`src/rtl/ls_queue_ctrl.sv`:
```
`default_nettype none
// ============================================================================
// Module  : ls_queue_ctrl
// Purpose : In-order load/store queue. Issues ops to MemCtrl one at a time,
//           extends load data and broadcasts completions on the CDB.
// Rev     : 1.0
// ============================================================================
module ls_queue_ctrl #(
    parameter int DATA_WIDTH = 32,
    parameter int ADDR_WIDTH = 32,
    parameter int ROB_WIDTH  = 4,
    parameter int QDEPTH     = 4
) (
    input  logic                  clk_in,
    input  logic                  rst_n_in,
    input  logic                  rdy_in,
    input  logic                  rdy_lsb_in,
    input  logic                  is_store_lsb_in,
    input  logic [2:0]            funct3_lsb_in,
    input  logic [DATA_WIDTH-1:0] vj_lsb_in,
    input  logic [DATA_WIDTH-1:0] vk_lsb_in,
    input  logic [DATA_WIDTH-1:0] imm_lsb_in,
    input  logic [ROB_WIDTH-1:0]  rob_id_lsb_in,
    output logic                  full_lsb_out,
    output logic                  req_mc_out,
    output logic                  wr_mc_out,
    output logic [ADDR_WIDTH-1:0] addr_mc_out,
    output logic [2:0]            len_mc_out,
    output logic [DATA_WIDTH-1:0] data_s_mc_out,
    input  logic [DATA_WIDTH-1:0] data_l_mc_in,
    input  logic                  done_mc_in,
    input  logic                  refresh_rob_cdb_in,
    output logic                  rdy_ls_cdb_out,
    output logic [DATA_WIDTH-1:0] result_ls_cdb_out,
    output logic [ROB_WIDTH-1:0]  rob_id_ls_cdb_out,
    output logic                  busy_out
);
    localparam int PTR_W = $clog2(QDEPTH);
    localparam int CNT_W = PTR_W + 1;
    localparam int SUM_W = (DATA_WIDTH > ADDR_WIDTH) ? DATA_WIDTH : ADDR_WIDTH;

    typedef enum logic [1:0] {
        S_IDLE  = 2'd0,
        S_WAIT  = 2'd1,
        S_DRAIN = 2'd2
    } state_t;

    logic [ADDR_WIDTH-1:0] addr_mem_q [QDEPTH];
    logic                  wr_mem_q   [QDEPTH];
    logic [DATA_WIDTH-1:0] data_mem_q [QDEPTH];
    logic [2:0]            f3_mem_q   [QDEPTH];
    logic [ROB_WIDTH-1:0]  tag_mem_q  [QDEPTH];

    state_t                state_q, state_d;
    logic [CNT_W-1:0]      count_q, count_d;
    logic [PTR_W-1:0]      rd_ptr_q, rd_ptr_d, wr_ptr_q, wr_ptr_d;
    logic                  full_q, full_d;
    logic                  req_q, req_d, wr_q, wr_d;
    logic [ADDR_WIDTH-1:0] addr_q, addr_d;
    logic [2:0]            len_q, len_d, f3_q, f3_d;
    logic [DATA_WIDTH-1:0] data_q, data_d;
    logic [ROB_WIDTH-1:0]  tag_q, tag_d;
    logic                  cdb_vld_q, cdb_vld_d;
    logic [DATA_WIDTH-1:0] cdb_res_q, cdb_res_d;
    logic [ROB_WIDTH-1:0]  cdb_tag_q, cdb_tag_d;

    logic                  w_push, w_pop;
    logic [SUM_W-1:0]      w_sum;

    function automatic logic [2:0] len_of(input logic [2:0] f3);
        case (f3[1:0])
            2'b00:   len_of = 3'd1;
            2'b01:   len_of = 3'd2;
            default: len_of = 3'd4;
        endcase
    endfunction

    function automatic logic [DATA_WIDTH-1:0] extend(input logic [2:0] f3,
                                                     input logic [DATA_WIDTH-1:0] d);
        case (f3)
            3'b000:  extend = {{(DATA_WIDTH-8){d[7]}}, d[7:0]};
            3'b001:  extend = {{(DATA_WIDTH-16){d[15]}}, d[15:0]};
            3'b100:  extend = {{(DATA_WIDTH-8){1'b0}}, d[7:0]};
            3'b101:  extend = {{(DATA_WIDTH-16){1'b0}}, d[15:0]};
            default: extend = d;
        endcase
    endfunction

    assign w_sum  = SUM_W'(vj_lsb_in) + SUM_W'(imm_lsb_in);
    assign w_push = rdy_lsb_in && !full_q && !refresh_rob_cdb_in;

    always_comb begin
        state_d   = state_q;
        req_d     = req_q;
        wr_d      = wr_q;
        addr_d    = addr_q;
        len_d     = len_q;
        data_d    = data_q;
        f3_d      = f3_q;
        tag_d     = tag_q;
        cdb_vld_d = 1'b0;
        cdb_res_d = cdb_res_q;
        cdb_tag_d = cdb_tag_q;
        w_pop     = 1'b0;
        case (state_q)
            S_IDLE: begin
                if (!refresh_rob_cdb_in && count_q != '0) begin
                    w_pop   = 1'b1;
                    req_d   = 1'b1;
                    wr_d    = wr_mem_q[rd_ptr_q];
                    addr_d  = addr_mem_q[rd_ptr_q];
                    len_d   = len_of(f3_mem_q[rd_ptr_q]);
                    data_d  = data_mem_q[rd_ptr_q];
                    f3_d    = f3_mem_q[rd_ptr_q];
                    tag_d   = tag_mem_q[rd_ptr_q];
                    state_d = S_WAIT;
                end
            end
            S_WAIT: begin
                if (done_mc_in) begin
                    req_d   = 1'b0;
                    state_d = S_IDLE;
                    if (!refresh_rob_cdb_in) begin
                        cdb_vld_d = 1'b1;
                        cdb_tag_d = tag_q;
                        cdb_res_d = wr_q ? '0 : extend(f3_q, data_l_mc_in);
                    end
                end else if (refresh_rob_cdb_in) begin
                    state_d = S_DRAIN;
                end
            end
            S_DRAIN: begin
                // Flushed access: finish the handshake but never broadcast it.
                if (done_mc_in) begin
                    req_d   = 1'b0;
                    state_d = S_IDLE;
                end
            end
            default: state_d = S_IDLE;
        endcase

        if (refresh_rob_cdb_in) begin
            count_d  = '0;
            rd_ptr_d = '0;
            wr_ptr_d = '0;
        end else begin
            count_d  = count_q + CNT_W'(w_push) - CNT_W'(w_pop);
            rd_ptr_d = rd_ptr_q + PTR_W'(w_pop);
            wr_ptr_d = wr_ptr_q + PTR_W'(w_push);
        end
        full_d = (count_d == CNT_W'(QDEPTH));
    end

    always_ff @(posedge clk_in) begin
        if (!rst_n_in) begin
            state_q   <= S_IDLE;
            count_q   <= '0;
            rd_ptr_q  <= '0;
            wr_ptr_q  <= '0;
            full_q    <= 1'b0;
            req_q     <= 1'b0;
            wr_q      <= 1'b0;
            addr_q    <= '0;
            len_q     <= '0;
            data_q    <= '0;
            f3_q      <= '0;
            tag_q     <= '0;
            cdb_vld_q <= 1'b0;
            cdb_res_q <= '0;
            cdb_tag_q <= '0;
        end else if (rdy_in) begin
            state_q   <= state_d;
            count_q   <= count_d;
            rd_ptr_q  <= rd_ptr_d;
            wr_ptr_q  <= wr_ptr_d;
            full_q    <= full_d;
            req_q     <= req_d;
            wr_q      <= wr_d;
            addr_q    <= addr_d;
            len_q     <= len_d;
            data_q    <= data_d;
            f3_q      <= f3_d;
            tag_q     <= tag_d;
            cdb_vld_q <= cdb_vld_d;
            cdb_res_q <= cdb_res_d;
            cdb_tag_q <= cdb_tag_d;
        end
    end

    // Queue payload needs no reset; occupancy is tracked by count/pointers.
    always_ff @(posedge clk_in) begin
        if (rst_n_in && rdy_in && w_push) begin
            addr_mem_q[wr_ptr_q] <= w_sum[ADDR_WIDTH-1:0];
            wr_mem_q[wr_ptr_q]   <= is_store_lsb_in;
            data_mem_q[wr_ptr_q] <= vk_lsb_in;
            f3_mem_q[wr_ptr_q]   <= funct3_lsb_in;
            tag_mem_q[wr_ptr_q]  <= rob_id_lsb_in;
        end
    end

    assign full_lsb_out      = full_q;
    assign req_mc_out        = req_q;
    assign wr_mc_out         = wr_q;
    assign addr_mc_out       = addr_q;
    assign len_mc_out        = len_q;
    assign data_s_mc_out     = data_q;
    assign rdy_ls_cdb_out    = cdb_vld_q;
    assign result_ls_cdb_out = cdb_res_q;
    assign rob_id_ls_cdb_out = cdb_tag_q;
    assign busy_out          = (count_q != '0) || (state_q != S_IDLE);

endmodule
`default_nettype wire
```
`config.mk`:
```
export PLATFORM = asap7
export DESIGN_NAME = ls_queue_ctrl
export DESIGN_NICKNAME = d
export VERILOG_FILES = /design/src/rtl/ls_queue_ctrl.sv
export SDC_FILE = /design/constraint.sdc
export NUM_CORES = 1
export LEC_CHECK = 0
export BUFFER_PORTS_ARGS = -buffer_cell BUFx2_ASAP7_75t_R
export CELL_PAD_IN_SITES_DETAIL_PLACEMENT = 2
export CELL_PAD_IN_SITES_GLOBAL_PLACEMENT = 2
export CORE_ASPECT_RATIO = 1.5
export CORE_MARGIN = 1
export CORE_UTILIZATION = 35
export CORNER = BC
export CTS_CLUSTER_DIAMETER = 10
export DETAILED_ROUTE_END_ITERATION = 8
export PLACE_DENSITY = 0.81
export SLEW_MARGIN = 5
export SYNTH_ARGS = -nofsm -noshare
export SYNTH_HDL_FRONTEND = slang
export SYNTH_SLANG_ARGS = --single-unit
```
`constraint.sdc`:
```
# times in ps, capacitances in fF
create_clock -name clk_in -period 270 [get_ports clk_in]
set_input_delay 27 -clock clk_in [delete_from_list [all_inputs] [get_ports clk_in]]
set_output_delay 27 -clock clk_in [all_outputs]
set_load 3 [all_outputs]
```
==> metrics.cfg, run 1 <==
[synthesis]
syn_area_um2=313.2
ys_types=43
postSynthAreaPerCell_um2=0.1236
yosys-top-cells-area=DFFHQNx1 (38%), AO21x1 (14%), OA211x2 (7.5%)
synth_nets=2678
ys.flop_type=DFFHQNx1
synth_seq_area_share=0.3835
ys_ff_latch=412
yosys.area.top_type=DFFHQNx1
ys.warnings.count=1
synthCells=2534
ys_async_sr_fraction=0
synth_top_area_share=0.3835

[sta]
rsz0062_at_grt=no
min_period_over_period=0.9676
fmax_mhz=3828
whs_ps=6.359
setup_viol=0
slew_violations=0
fin_crit_ps=261.2
worst_slew_pin_slew_ps=172.4
hold_violations=0
slew_headroom=0.4613
skew_ps=7.837

[cells_and_area]
syn2layout_area_growth_pct=14.23
nNetsFinal=3056
drive_gt1_frac=0.3958
layout.cells.most_common=AO21x1
diodes=0
final_util=0.4031
final_cell_mix=AO21x1 (506), BUFx2 (475), DFFHQNx1 (410), INVx1 (270), OA211x2 (201)

[routing]
viasPerCell=7.434
post_drt_wl_per_cell_um=2.733
finalWirelength_um=8736
drcViolationCount=0
vias=23760
drt_pass1_iterations=4
drtIter0Drc=428
drtAntennaViolNets=0

[clock_network]
ctsResizeCount=0
cts.sinks=412
hold_buffers=219
clock_path_buffers=3
path_clk_slew_ps=19
post-cts-setup-buffers=0
numCtsBuffers=21
cts-root-buf=BUFx8
clock_latency_ps=72
cts_tree=done
htree_num_levels=1

[worst_hold_path]
hp-class=input pin to flip-flop
hp-start=vk_lsb_in[6]

[floorplan]
io_pins=250
fp.dieH_um=38.64
rows=135
dieArea_um2=1021
die_w_um=26.43
start_util=0.3529
core_um2=887.7

[power]
ir_drop_mv=9.429
p_total_mw=5.964
p_leak_nw=246.3
powerDensity_nw_per_um2=16670

[setup_path]
startpoint_type=flip-flop
crit_end=data_mem_q[2][9]
end_kind=flip-flop
crit_type=flip-flop to flip-flop
reg2regPathDepth=7
r2r_end=data_mem_q[2][9]
rrSetupSlack_ps=9
critPathMaxFanout=33
worstPathRequired_ps=335
r2r-start=full_lsb_out
crit_path_start=full_lsb_out
cp.arrival_ps=326

[global_route]
grt_pass1_vias=24250
grt.total_usage=0.1004
overflow=0
grt_max_degree=72
grt_pass1_wl_um=13270

[placement]
dp_hpwl_um=5990
gp_congestion=0.5510
io_buffers=249

[job]
maxCapViolCount=0

[outcome]
status=finished, final reports clean

## report_power, final
part | total, mW | switching (mW) | internal [mW]
Clock | 1.59 | 0.819 | 0.768
Sequential | 2.90 | 0.170 | 2.73
Combinational | 1.48 | 0.685 | 0.791
Total | 5.96 | 1.67 | 4.29
## cell type report
| type | instances | area (µm²) |
|---|---|---|
| timing repair buffer | 549 | 43.13 |
| fill | 5479 | 529.9 |
| multi-input combinational | 1655 | 166.7 |
| clock buffer | 33 | 7.509 |
| clock inverter | 4 | 0.4082 |
| inverter | 273 | 11.98 |
| sequential | 412 | 120.2 |
| tap | 270 | 7.873 |
## cells in the mapped netlist (all sizes together), types with 2 or more instances
| cell type | instances |
|---|---|
| NOR2 | 164 |
| OA21 | 97 |
| BUF | 194 |
| AO211 | 16 |
| AOI21 | 21 |
| OR5 | 2 |
| AO31 | 5 |
| OA211 | 201 |
| OR2 | 23 |
| AOI221 | 4 |
| DFFHQN | 412 |
| AND2 | 120 |
| AND3 | 93 |
| OR3 | 20 |
| AND4 | 31 |
| XOR2 | 48 |
| AOI22 | 7 |
| FA | 2 |
| AO221 | 12 |
| OR4 | 22 |
| NAND3 | 11 |
| OA31 | 9 |
| NOR3 | 4 |
| MAJ | 26 |
| AO32 | 4 |
| OAI21 | 3 |
| XNOR2 | 7 |
| NAND2 | 193 |
| INV | 273 |
| AO21 | 506 |
## how the worst min path moves through the flow
stage | to | depth (start not counted)
6_report | data_mem_q[1][6] | 5
3_3_place_gp | addr_mem_q[1][1] | 1
3_5_place_dp | addr_mem_q[1][1] | 1
4_1_cts | addr_mem_q[1][2] | 4
5_1_grt | data_mem_q[2][17] | 5
2_1_floorplan | data_mem_q[2][23] | 1
## stage by stage
stage / area (µm²) / TNS [ps] / cells / setup WS [ps]
CTS: 357.8 / 0 / 3196 / 17.57
global placement: 333.9 / 0 / 2940 / 6.906
global route: 357.8 / 0 / 3196 / 5.474
finish: 357.8 / 0 / 3196 / 8.760
floorplan: 313.4 / -15.30 / 2534 / -15.30
detailed placement: 333.9 / 0 / 2940 / 3.494
## critical path: stages (launching register included)
cell and delay (ps):
DFFHQNx1 45, AND4x1 33, AND3x2 41, AND2x2 38, BUFx6f 25, NOR2x1 15, AO21x1 18, BUFx2 13
## per-layer routing
metal | wire (µm) | up-vias | global-route usage
M6 | 0 | 0 | 0
M1 | - | 9337 | -
M3 | 4927 | 785 | 0.2484
M2 | 3236 | 13510 | 0.2019
M4 | 396 | 124 | 0.01195
M7 | 0 | - | 0
M5 | 175 | 0 | 0.01556
## logic make-up (layout without fill, tap and decap cells)
group | count (synthesis) | in the layout | synth area share
AO/OA/AOI/OAI | 888 | 888 | 0.2932
AND/OR/NAND/NOR | 684 | 684 | 0.1976
buffers and inverters | 467 | 859 | 0.08518
flip-flops | 412 | 412 | 0.3835
XOR/XNOR | 55 | 55 | 0.02821
adder cells (fa/ha/maj) | 28 | 28 | 0.01220
## registers in the layout, summed over array words and instances (netlist names), named ones only
signal / count
wr_mc_out: 1
state_q: 2
rob_id_ls_cdb_out: 4
addr_mc_out: 32
wr_mem_q: 4
len_mc_out: 3
tag_q: 4
result_ls_cdb_out: 32
f3_q: 2
wr_ptr_q: 2
data_s_mc_out: 32
rd_ptr_q: 2
rdy_ls_cdb_out: 1
data_mem_q: 128
req_mc_out: 1
addr_mem_q: 128
tag_mem_q: 16
count_q: 3
full_lsb_out: 1
f3_mem_q: 12
No activity file was read; power rests on OpenSTA's default activity.
==> inputs of run 2 (changes only) <==
CORE_UTILIZATION = 36   (was 35)
CTS_BUF_LIST = BUFx2_ASAP7_75t_R   (was not set)
PLACE_DENSITY = 0.83   (was 0.81)
==> run 2 against run 1 <==
  * The run now ends with setup timing unresolved
  * Clock skew decreased by 0.55 ps
  * Worst setup slack worse by 31 ps
  * Sequential power is essentially flat
  * First-iteration DRC count down 33%
  * Worst hold slack improved by 6.8 ps
  * Final cell count up 9.0%
  * Power shrank 1.6%
==> metrics.cfg, run 2 (synthesis gave the netlist of run 1 again) <==
[outcome]
status=finished with violations
violations=setup timing

[global_route]
grt.total_usage=0.1159  ; +0.01548
grt_pass1_wl_um=14610  ; +10%
grt_max_degree=92  ; +28%
grt_pass1_vias=26200  ; +8.0%
overflow=0  ; unchanged

[sta]
slew_violations=0  ; unchanged
fmax_mhz=3421  ; -11%
skew_ps=7.282  ; -0.5541 ps
whs_ps=13.13  ; +6.774 ps
setup_viol=19  ; +19
fin_crit_ps=292.3  ; +31.10 ps
setup_slack_ps=-22.34  ; -31.10 ps
worst_slew_pin_slew_ps=226.5  ; +54.07 ps
hold_violations=0  ; unchanged
min_period_over_period=1.083  ; +0.1152
slew_headroom=0.2923  ; -0.1690

[routing]
vias=25660  ; +8.0%
finalWirelength_um=9756  ; +12%
viasPerCell=7.363  ; -0.96%
m4WireLength_um=525  ; +33%
drtAntennaViolNets=0  ; unchanged
drtIter0Drc=286  ; -33%
drt_pass1_iterations=4  ; unchanged
dr.max_layer_used=M5
dr_wl_m3_um=5627  ; +14%
post_drt_wl_per_cell_um=2.799  ; +2.4%
wl_m2_um=3347  ; +3.4%
drcViolationCount=0  ; unchanged

[setup_path]
startpoint_type=flip-flop
crit_path_start=full_lsb_out
crit_type=flip-flop to flip-flop
max_stage_delay_ps=47  ; +2 ps
worstPathRequired_ps=350  ; +15 ps
end_kind=flip-flop
critPathMaxFanout=80  ; +140%
slowest_stage=DFFHQNx1
r2r-start=full_lsb_out
crit_chain=AND4x1, AND3x4, AND2x2, BUFx24, NOR2x1, AO21x1, BUFx2
cp.arrival_ps=372  ; +46 ps

[floorplan]
fp.dieH_um=38.13  ; -1.3%
die_w_um=26.08  ; -1.3%
rows=133  ; -1.5%
io_pins=250  ; unchanged
dieArea_um2=994.5  ; -2.6%
start_util=0.3630  ; +0.01014
core_um2=862.9  ; -2.8%

[power]
p_leak_nw=254.4  ; +3.3%
clock_power_share=0.241  ; -0.025
power.switching_mw=1.786  ; +6.7%
ir_drop_mv=3.539  ; -62%
powerDensity_nw_per_um2=15710  ; -5.8%
p_total_mw=5.871  ; -1.6%
swShare=0.3042  ; +0.02343
seqPwrFrac=0.492  ; +0.006
p_comb_frac=0.266  ; +0.019
p_int_mw=4.085  ; -4.8%

[cells_and_area]
drive_gt1_frac=0.4508  ; +0.05500
nNetsFinal=3312  ; +8.4%
diodes=0  ; unchanged
layout.cells.most_common=BUFx2
final_cell_mix=BUFx2 (770), AO21x1 (506), DFFHQNx1 (410), INVx1 (270), OA211x2 (201)
top_regs=addr_mem_q (128), data_mem_q (128)
syn2layout_area_growth_pct=19.34

[clock_network]
cts.sinks=412  ; unchanged
htree_num_levels=3  ; +2
clock_latency_ps=84  ; +11 ps
path_clk_slew_ps=20  ; about the same
cts-root-buf=BUFx2
clock_path_buffers=3  ; unchanged
numCtsBuffers=70  ; +230%
cts_tree=done

[placement]
io_buffers=249  ; unchanged
dp_hpwl_um=6060  ; +1.2%
gp_congestion=0.5473  ; -0.67%

[worst_hold_path]
hp-start=vk_lsb_in[31]
hp-class=input pin to flip-flop

[job]
maxCapViolCount=0  ; unchanged

==> run 2: cell types whose count changed in the layout (fill, tap and decap cells not counted), moves of 2 or more <==
| cell | change |
|---|---|
| BUFx8 | -3 |
| BUFx4f | -4 |
| INVx2 | +18 |
| INVx3 | -2 |
| BUFx2 | +295 |
| BUFx3 | +10 |
| BUFx16f | -18 |
==> run 2: through the flow <==
stage / setup WS [ps] / instance area (µm²) / std cells / setup TNS [ps] / utilization
2_1_floorplan: -15.30 / 313.4 / 2534 / -15.30 / -
3_3_place_gp: 5.402 / 334.7 / 2946 / 0 / 0.3879
3_5_place_dp: 5.544 / 334.7 / 2946 / 0 / 0.3879
4_1_cts: 12.65 / 372.1 / 3462 / 0 / 0.4312
5_1_grt: -33.98 / 373.8 / 3485 / -555.4 / 0.4332
6_report: -22.34 / 373.8 / 3485 / -214.4 / 0.4332
==> run 2: worst paths after layout <==
check,slack (ps),cells after the start,endpoint
worst min register to register,37,1,addr_mem_q[1][1]
worst min-delay path,13,6,data_mem_q[1][31]
worst max register to register,-22,7,data_mem_q[2][13]
worst max-delay path,-22,7,data_mem_q[2][13]
==> run 2: power groups by stage <==
stage	combinational, mW	sequential, mW	clock [mW]
2_1_floorplan	1.14	2.96	0
3_3_place_gp	1.35	2.97	0
3_5_place_dp	1.38	2.98	0
4_1_cts	1.54	2.89	1.43
5_1_grt	1.63	2.90	1.52
6_report	1.56	2.89	1.42
==> run 2: critical path, delay by kind of cell, from the launching register on <==
family          cells  cell delay, ps
compound gates      1              20
simple gates        4             115
flops               1              47
buf+inv             2              38
==> run 2: timing repair <==
item | 4_1_cts | 5_1_grt
resized for setup | 0 | 1
hold endpoints to repair | 304 | 34
hold buffers | 393 | 23
setup buffers | 0 | 0
endpoints found under the setup margin | 0 | 10
==> run 2: layout make-up <==
| cell class | instances | area (µm²) |
|---|---|---|
| clock buffer | 105 | 7.655 |
| clock inverter | 18 | 1.050 |
| fill | 5546 | 489.1 |
| inverter | 273 | 11.98 |
| multi-input combinational | 1655 | 166.8 |
| sequential | 412 | 120.2 |
| tap | 266 | 7.757 |
| timing repair buffer | 756 | 58.36 |
==> run 2: per-layer routing <==
metal,up-vias,global-route usage
M6,0,0
M3,1008,0.2877
M2,14550,0.2178
M4,218,0.02044
M7,-,0
M5,0,0.02562
M1,9885,-
